## config.mk

```make
export PLATFORM = asap7
export DESIGN_NAME = mem_arbiter
export DESIGN_NICKNAME = d
export VERILOG_FILES = /design/src/rtl/mem_arbiter_pkg.sv /design/src/rtl/mem_arbiter_rr_pick2.sv /design/src/rtl/mem_arbiter.sv
export SDC_FILE = /design/constraint.sdc
export NUM_CORES = 1
export LEC_CHECK = 0
export ABC_AREA = 1
export BUFFER_PORTS_ARGS = -buffer_cell BUFx4_ASAP7_75t_R
export CELL_PAD_IN_SITES_DETAIL_PLACEMENT = 1
export CELL_PAD_IN_SITES_GLOBAL_PLACEMENT = 1
export CORE_AREA = 0.8 0.8 47.1 47.3
export CORNER = WC
export CTS_BUF_LIST = BUFx16f_ASAP7_75t_R
export CTS_CLUSTER_SIZE = 24
export DETAILED_ROUTE_END_ITERATION = 8
export DIE_AREA = 0 0 47.9 48.1
export PLACE_DENSITY = 0.3
export SYNTH_ARGS = -nofsm -noshare
export SYNTH_HDL_FRONTEND = slang
export SYNTH_SLANG_ARGS = --single-unit
```

## constraint.sdc

```tcl
# times in ps, capacitances in fF
create_clock -name clk -period 416 [get_ports clk]
set_clock_uncertainty 20 [all_clocks]
set_input_delay 62.4 -clock clk [delete_from_list [all_inputs] [get_ports clk]]
set_output_delay 62.4 -clock clk [all_outputs]
set_load 10 [all_outputs]
```

## src/rtl/mem_arbiter_pkg.sv

```systemverilog
// Shared types for the instruction/data cache memory arbiter.
package arbiter_types;

    localparam int LINE_W = 256;

    typedef enum logic [1:0] {
        IDLE,
        SERVE_I,
        SERVE_D,
        RECOVER
    } arb_state_t;

    typedef enum logic {
        GRANT_I,
        GRANT_D
    } grant_t;

endpackage

```

## src/rtl/mem_arbiter_rr_pick2.sv

```systemverilog
// Two-way requester picker: round-robin on a tie, or data cache wins when
// ROUND_ROBIN is 0.
module rr_pick2
    import arbiter_types::*;
#(
    parameter int ROUND_ROBIN = 1
) (
    input  logic   req_i,
    input  logic   req_d,
    input  grant_t last_grant,
    output grant_t grant
);

    // On a tie, the instruction side wins only when it did not hold the last grant.
    always_comb begin
        grant = GRANT_D;
        if (req_i && !req_d) begin
            grant = GRANT_I;
        end else if (req_i && req_d && (ROUND_ROBIN != 0) && (last_grant == GRANT_D)) begin
            grant = GRANT_I;
        end
    end

endmodule

```

## src/rtl/mem_arbiter.sv

```systemverilog
// Shares one physical memory line port between the I-cache and D-cache,
// one transaction at a time, with an idle recovery cycle after each response.
module mem_arbiter
    import arbiter_types::*;
#(
    parameter int ROUND_ROBIN = 1
) (
    input  logic              clk,
    input  logic              rst,
    input  logic              i_read,
    input  logic [31:0]       i_address,
    output logic              i_resp,
    output logic [LINE_W-1:0] i_rdata,
    input  logic              d_read,
    input  logic              d_write,
    input  logic [31:0]       d_address,
    input  logic [LINE_W-1:0] d_wdata,
    output logic              d_resp,
    output logic [LINE_W-1:0] d_rdata,
    output logic              pmem_read,
    output logic              pmem_write,
    output logic [31:0]       pmem_address,
    output logic [LINE_W-1:0] pmem_wdata,
    input  logic              pmem_resp,
    input  logic [LINE_W-1:0] pmem_rdata
);

    arb_state_t state;
    grant_t     last_grant;
    grant_t     pick;
    logic       req_i;
    logic       req_d;

    assign req_i = i_read;
    assign req_d = d_read | d_write;

    rr_pick2 #(
        .ROUND_ROBIN(ROUND_ROBIN)
    ) u_pick (
        .req_i      (req_i),
        .req_d      (req_d),
        .last_grant (last_grant),
        .grant      (pick)
    );

    // Requests are sampled only in IDLE; RECOVER always burns one cycle so the
    // owner can drop its request and memory can return to idle.
    always_ff @(posedge clk) begin
        if (rst) begin
            state      <= IDLE;
            last_grant <= GRANT_D;
        end else begin
            case (state)
                IDLE: begin
                    if (req_i || req_d) begin
                        last_grant <= pick;
                        state      <= (pick == GRANT_I) ? SERVE_I : SERVE_D;
                    end
                end
                SERVE_I, SERVE_D: begin
                    if (pmem_resp) begin
                        state <= RECOVER;
                    end
                end
                RECOVER: state <= IDLE;
                default: state <= IDLE;
            endcase
        end
    end

    assign i_rdata = pmem_rdata;
    assign d_rdata = pmem_rdata;

    // Write dominates when the data cache raises read and write together.
    always_comb begin
        pmem_read    = 1'b0;
        pmem_write   = 1'b0;
        pmem_address = '0;
        pmem_wdata   = '0;
        i_resp       = 1'b0;
        d_resp       = 1'b0;
        case (state)
            SERVE_I: begin
                pmem_read    = i_read;
                pmem_address = i_address;
                i_resp       = pmem_resp;
            end
            SERVE_D: begin
                pmem_write   = d_write;
                pmem_read    = d_read & ~d_write;
                pmem_address = d_address;
                pmem_wdata   = d_wdata;
                d_resp       = pmem_resp;
            end
            default: ;
        endcase
    end

endmodule

```

== Word level (Yosys, flattened, before mapping) ==
Index checks and enable logic that the tools add are counted.

* Register bits after elaboration: 3
* Input port bits: 582
* Word-level logic and storage cells: 31

* Eq/ne operators: 5
* Muxes and demuxes: 12
* Bitwise gates (word level): 3
* Reductions and logical operators: 9

{| class="wikitable"
|+ Operators with widths
! kind !! number
|-
| 256-bit 2-to-1 mux || 1
|-
| 32-bit one-hot mux with 2 select lines || 1
|-
| 2-bit 2-to-1 mux || 3
|-
| 2-bit one-hot mux with 3 select lines || 1
|-
| 1-bit 2-to-1 mux || 5
|-
| 2-bit == test (second input constant) || 2
|-
| 2-bit inequality test (second input constant) || 2
|-
| 2-bit AND reduction || 2
|-
| 1-bit logical AND || 3
|-
| 2-bit by 1-bit == test with 1-bit output (second input constant) || 1
|-
| 2-bit zero test || 1
|-
| 1-bit one-hot mux with 2 select lines || 1
|-
| 2-bit OR reduction || 1
|-
| 1-bit AND || 1
|-
| 1-bit zero test || 1
|-
| 1-bit logical OR || 1
|-
| 1-bit inverter || 1
|-
| 1-bit bitwise OR || 1
|}

== Longest topological paths before layout ==
Gate-level depths: netlist of the first run.

* Word-level depth: 8
* Mapped depth: 6

== By module ==
Synthesis of the first run repeated with hierarchy kept, for this count alone.

* Cells, all modules: 872
* Area, all modules: 71.325 um2

{| class="wikitable"
|+ By module, submodules not included
! module !! instances !! cells each !! area each (um2) !! seq. area each (um2)
|-
| mem_arbiter || 1 || 870 || 71.150 || 0.875
|-
| rr_pick2 || 1 || 2 || 0.175 || 0.000
|}

== Least setup slack after synthesis of the first run ==
OpenSTA, ideal clock, no wires.

* Path type: register to output
* Start point: reg state[1]
* End point: out pmem_wdata[100]
* Data arrival time: 320.5 ps
* Setup slack: 13.1 ps
* Cell stages (with the launch flop): 5
* Cell sequence: DFFHQNx1 INVx5 BUFx4f BUFx8 AND3x1

* Longest elaborated chain between the ends: 2

{| class="wikitable"
|+ RTL lines
! element !! RTL line !! RTL
|-
| start: declaration || mem_arbiter.sv:28 || <nowiki>arb_state_t state;</nowiki>
|-
| start signal: assignment || mem_arbiter.sv:57 || <nowiki>state <= (pick == GRANT_I) ? SERVE_I : SERVE_D;</nowiki>
|-
| 2-bit == test || mem_arbiter.sv:82 || <nowiki>case (state)</nowiki>
|-
| 256-bit 2-to-1 mux || mem_arbiter.sv:82 ||
|-
| end: declaration || mem_arbiter.sv:23 || <nowiki>output logic [LINE_W-1:0] pmem_wdata,</nowiki>
|}

Every way passes these cells.

== Worst setup path in the final report of the first run ==
* Start point: reg state[1]
* End point: out pmem_wdata[24]

The elaborated chain is that of the path after synthesis.

==> summary.md, run 1 <==
| Metric | Value |
|---|---|
| Clk Latency, worst-skew pair | `50 ps` |
| # port buffers | `617` |
| Vias in the first global route | `8494` |
| Ratio of cells with drive above 1 in the final layout | `0.743` |
| Critical path class | `flip-flop to output pin` |
| I/O Pins | `1386` |
| CTS tree | `built` |
| Final-report setup violation count | `292` |
| Crit path cell chain | `BUFx6f -> INVx11 -> BUFx12f -> BUFx4f -> AND3x1 -> BUFx4` |
| Avg WL per Cell | `10.4 microns` |
| Worst hold path class | `primary input to flip-flop` |
| Vias per cell | `6.36` |
| Hold_sp | `rst` |
| Max FO, Critical Path | `25` |
| Register area share after synthesis | `0.0116` |
| Failing checks | `setup timing` |
| Delay-heaviest family, CP | `buffers and inverters` |
| Critical path's slowest cell | `DFFHQNx1` |
| Routed wl M4 | `3.90 mm` |
| Fin area | `131 sq um` |
| Leak Pwr | `2680 nW` |
| # DRC | `0` |
| Leading area contributor after synthesis | `BUFx2` |
| Status | `finished with violations` |
| Critical path endpoint category | `output pin` |
| Crit Reg-Reg Startpoint | `state[0]` |
| Syn avg cell area | `0.0841 sq um` |
| WHS Path Cells | `2` |
| Tcrit/Tclk final | `1.12` |
| Routability cong. | `0.575` |
| Die height | `48.1 microns` |
| Rows | `172` |
| Antenna diodes | `0` |
| Peak VDD IR | `1.97 mV` |
| Netlist cell types | `23` |
| CTS Root Cell | `BUFx16f` |
| RSZ-0062 raised after global routing | `true` |
| Util after Layout | `0.0609` |
| Post-Synthesis Cells | `897` |
| Nets | `1602` |
| Reg2Reg Depth | `8` |
| Top-area cell type share of the netlist area | `0.523` |
| Final Power | `1.53 mW` |
| CTS Sinks | `3` |
| Layout area overhead | `73.4%` |
| Yosys warning count | `1` |
| Initial core utilization | `0.0351` |
| CTS Buf Count | `3` |
| Setup ws final | `-49.3 ps` |
| Headroom to the max-slew limit | `0.762` |
| FF-to-FF setup slack | `48 ps` |
| Pre-Repair DR Iteration Count | `4` |
| Gr ovfl total | `0` |
| Pwr Density | `11700 nW/um^2` |
| Largest net degree at the start of global routing | `48` |
| First-pass GRT wire length | `16.8 mm` |
| Crit path time final | `465 ps` |
| Post-Syn Area | `75.5 sq um` |
| Slew Viols, Final | `0` |
| Crit path buffers/inverters | `5` |
| Routed length on M2 | `3.73 mm` |
| Worst EP required | `334 ps` |
| Worst EP arrival | `383 ps` |
| Post-DP HPWL | `14.3 mm` |
| F_max | `2.15 GHz` |
| Yosys reg bits | `3` |
| Via count | `9223` |
| Slew @ Worst Pin | `76.3 ps` |
| Core box area | `2150 sq um` |
| Clock Pin Slew Worst Setup and Hold Paths | `10 ps` |
| Post-DRT Antenna Nets | `0` |
| DR iter-0 viols | `213` |
| Top Metal Used | `M7` |
| Die width | `47.9 microns` |
| H-tree Lvls | `1` |
| Hold Path Sink | `state[1]` |
| CP peak stage delay | `76 ps` |
| Top cells by area, synth | `BUFx2 (52%), AND3x1 (30%), AO22x2 (5.8%)` |
| Area after DPL | `112 sq um` |
| Die area | `2300 sq um` |
| Overall Global Routing Usage | `0.0745` |
| Routed M3 length | `3.28 mm` |
| Post-Syn Nets | `1479` |
| Final hold vios | `0` |
| Final Routed Wirelength | `15.2 mm` |
| Worst R2R End | `state[1]` |
| Maxcap violations | `0` |
| Worst setup SP type | `flip-flop` |
| Clock tree buffer depth | `2` |
cell usage after synthesis:
cell	n
AOI21x1	5
AO21x1	1
OAI21x1	3
BUFx8	12
NOR2x2	1
AO22x2	30
INVx1	7
BUFx2	541
NAND2x1	2
NOR2x1	3
NAND3x1	1
OR2x2	1
BUFx3	5
BUFx4f	9
NAND2x2	2
INVx5	2
BUFx6f	6
AND2x2	1
AND3x1	256
AO32x1	1
BUFx12f	3
AO22x1	2
DFFHQNx1	3
logic make-up after synthesis:
family	count (synthesis)	share of synthesized area
flip-flops	3	0.0116
AND/OR/NAND/NOR	267	0.313
buffers and inverters	585	0.599
AO/OA/AOI/OAI	42	0.0765
sequential cells by signal, indices dropped and copies added, names as in the netlist:
name        flops
state           2
last_grant      1
what timing repair did:
action | CTS | global route
pin swaps | 8 | 26
setup buffers | 3 | 5
cloned | 6 | 16
hold buffers | 0 | 0
endpoints found under the setup margin | 292 | 292
resized for setup | 165 | 367
how the worst max path moves through the flow:
stage | start | to | slack [ps] | cells after the start
after floorplan | state[1] | pmem_wdata[100] | 13 | 4
after global placement | state[0] | pmem_wdata[83] | -30 | 4
after detailed placement | state[0] | pmem_wdata[83] | -32 | 4
after CTS | state[0] | pmem_wdata[107] | -63 | 5
after global routing | state[1] | pmem_wdata[24] | -72 | 6
final | state[1] | pmem_wdata[24] | -49 | 6
layout make-up:
type	instances	area, sq um
Multi-Input combinational cell	309	30.2
Sequential cell	3	0.904
Inverter	9	0.612
Timing Repair Buffer	691	85.1
Fill cell	7998	2020
Tap cell	431	12.6
Timing Repair inverter	3	0.394
Clock inverter	1	0.0437
Clock buffer	3	0.962
cells in the final DEF, fill, tap and decap left out, drive strengths merged:
cell type	n
AO32	1
OR2	1
AND3	256
BUF	694
OAI21	3
AOI21	5
NOR2	4
NAND2	4
AO22	32
DFFHQN	3
AND2	1
INV	13
AO21	1
NAND3	1
power breakdown:
group | internal [mW] | switching (mW)
Combinational | 0.575 | 0.890
Clock | 0.0390 | 0.00769
Sequential | 0.0113 | 0.00156
routing by layer:
metal | GRT usage | vias to the layer above
M1 | - | 2682
M2 | 0.0966 | 4051
M3 | 0.0668 | 1117
M4 | 0.107 | 1079
M5 | 0.115 | 244
M6 | 0.0153 | 50
M7 | 0.00282 | -
through the flow:
stage          hold slack, ps  setup TNS (ps)  setup slack (ps)  cells
2_1_floorplan            33.7               0              13.1    897
3_3_place_gp             75.1           -3825             -30.5   1416
3_5_place_dp             75.6           -4499             -32.1   1416
4_1_cts                  14.6          -14518             -62.9   1429
5_1_grt                  19.0          -15536             -71.6   1450
6_report                 20.7           -9485             -49.3   1450
Note: power is estimated with default switching activity, not from simulation.
==> run 2, diff against run 1 <==
- ABC_AREA: 1 -> 0
- CORE_AREA: 0.8 0.8 47.1 47.3 -> 0.8 0.8 46.7 46.9
- DIE_AREA: 0 0 47.9 48.1 -> 0 0 47.5 47.7
==> summary.md, run 2 <==
| Metric | Value |
|---|---|
| Status | `finished with violations` |
| Failing checks | `setup timing` |
| Final-report setup violation count | `292` |
| Commonest non-fill, non-tap cell in the layout | `BUFx4` |
| Yosys reg bits | `3` |
| Top cells by area, synth | `BUFx2 (53%), AND3x1 (29%), AO22x2 (5.9%)` |
| Peak VDD IR | `0.871 mV` |
| Leak Pwr | `2500 nW` |
| Worst setup SP type | `flip-flop` |
| DR iter-0 viols | `133` |
| Slew @ Worst Pin | `76.2 ps` |
| Pre-CTS setup slack | `-26.0 ps` |
| Initial core utilization | `0.0353` |
| Leading area contributor after synthesis | `BUFx2` |
| FF-to-FF setup slack | `35 ps` |
| Gr ovfl total | `0` |
| Worst hold path class | `primary input to flip-flop` |
| Routability cong. | `0.623` |
| Die height | `47.7 microns` |
| Crit Reg-Reg Startpoint | `state[0]` |
| Slew Viols, Final | `0` |
| Via count | `8957` |
| Clock Pin Slew Worst Setup and Hold Paths | `10 ps` |
| Routed M3 length | `2.96 mm` |
| Hold_sp | `rst` |
| Post-Syn Nets | `1470` |
| Headroom to the max-slew limit | `0.762` |
| Maxcap violations | `0` |
| Post-DP HPWL | `12.7 mm` |
| Max FO, Critical Path | `35` |
| CTS tree | `built` |
| Routed wl M4 | `3.68 mm` |
| Nets | `1591` |
| Final Routed Wirelength | `13.4 mm` |
| Die area | `2270 sq um` |
| Largest net degree at the start of global routing | `37` |
| Core box area | `2100 sq um` |
| Top flop regs | `state: 2 flops, last_grant: 1 flops` |
| Worst EP arrival | `391 ps` |
| Worst EP required | `334 ps` |
| Pwr Density | `6050 nW/um^2` |
| CTS Sinks | `3` |
| Vias per cell | `6.25` |
| Overall Global Routing Usage | `0.0671` |
| Synth cell count leaders | `BUFx2 (537), AND3x1 (247), AO22x2 (30)` |
| Critical Path Start | `state[0]` |
| H-tree Lvls | `1` |
| Avg WL per Cell | `9.37 microns` |
| Post-DRT Antenna Nets | `0` |
| Post-Synthesis Cells | `888` |
| Register area share after synthesis | `0.0118` |
| CTS Hold Bufs | `0` |
| RSZ-0062 raised after global routing | `true` |
| Critical path class | `flip-flop to output pin` |
| CTS Buf Count | `3` |
| Final Power | `0.774 mW` |
| Ys flop type | `DFFHQNx1` |
| Setup ws final | `-57.5 ps` |
| Pre-Repair DR Iteration Count | `4` |
| Routed length on M2 | `3.25 mm` |
| Ratio of cells with drive above 1 in the final layout | `0.750` |
| # DRC | `0` |
| Layout area overhead | `72.6%` |
| Clock tree buffer depth | `2` |
| First-pass GRT wire length | `15.0 mm` |
| Yosys warning count | `1` |
| Biggest register | `state` |
| Antenna diodes | `0` |
| Final Non-Filler Cells | `1434` |
| I/O Pins | `1386` |
| Top-area cell type share of the netlist area | `0.528` |
| Asr flop ratio synth | `0` |
| F_max | `2.11 GHz` |
| Most frequent cell after synthesis | `BUFx2` |
| Area after DPL | `111 sq um` |
| Placed cell count | `1403` |
| Final hold vios | `0` |
| Rows | `170` |
| Die width | `47.5 microns` |
| Setup TNS | `-10523 ps` |
| Max FFs per register | `2` |
| Vias in the first global route | `8360` |
| Util after Layout | `0.0609` |
| Syn avg cell area | `0.0836 sq um` |
| Hold WS | `51.8 ps` |
| Clk Latency, worst-skew pair | `51 ps` |
| Commonest non-fill, non-tap cells in the layout | `BUFx4 (450), AND3x1 (237), BUFx6f (140)` |
| Netlist cell types | `22` |
| Critical path endpoint category | `output pin` |
| # port buffers | `617` |
| Crit path time final | `473 ps` |
| Post-Syn Area | `74.2 sq um` |
| Fin area | `128 sq um` |
| CTS Root Cell | `BUFx16f` |
| Tcrit/Tclk final | `1.14` |
-- run 2: cell types whose count changed in the layout (fill, tap and decap cells not counted), moves of 3 or more --
cell	delta
AND3x1	+3
BUFx4	+36
OAI21x1	-3
AOI21x1	-4
AND3x2	-3
BUFx6f	-31
NOR2x1	-3
INVx1	-3
-- run 2: what timing repair did --
action | in CTS | in global routing
endpoints found under the setup margin | 291 | 291
cloned | 3 | 8
hold endpoints to repair | 0 | 0
setup buffers | 4 | 12
pin swaps | 10 | 9
resized for setup | 123 | 294
-- run 2: layout make-up --
type | count | area [sq um]
Inverter | 5 | 0.365
Timing Repair Buffer | 692 | 83.4
Clock buffer | 3 | 0.962
Multi-Input combinational cell | 304 | 30.0
Sequential cell | 3 | 0.904
Fill cell | 7885 | 1980
Tap cell | 426 | 12.4
Clock inverter | 1 | 0.0437
-- run 2: kinds of logic after synthesis --
group	synth area share
and+or+nand+nor	0.315
buffers and inverters	0.597
DFF	0.0118
AOI/OAI and AO/OA	0.0766
-- run 2: worst max-delay path, stage by stage, from the launching register on --
cell and delay, ps:
DFFHQNx3 116, BUFx12f 41, BUFx6f 33, BUFx12f 32, AND3x1 38, BUFx4 57
-- run 2: path summary, 6_finish.rpt --
check,end,cells after the start
worst max-delay path,pmem_wdata[177],5
worst min-delay path,last_grant,2
worst max register to register,state[1],6
worst min register to register,last_grant,2
-- run 2: routing by layer --
layer,vias up,share of wire,track usage
M1,2660,-,-
M2,3931,0.24,0.0888
M3,1081,0.22,0.0632
M4,1053,0.27,0.0996
M5,198,0.24,0.0966
M6,34,0.017,0.0114
M7,-,0.0018,0.000951
-- run 2: report_power, final --
| part | switching, mW | total [mW] | internal [mW] |
|---|---|---|---|
| sequential | 0.00111 | 0.00969 | 0.00857 |
| clock | 0.00717 | 0.0461 | 0.0390 |
| combinational | 0.421 | 0.719 | 0.295 |
| total | 0.429 | 0.774 | 0.343 |
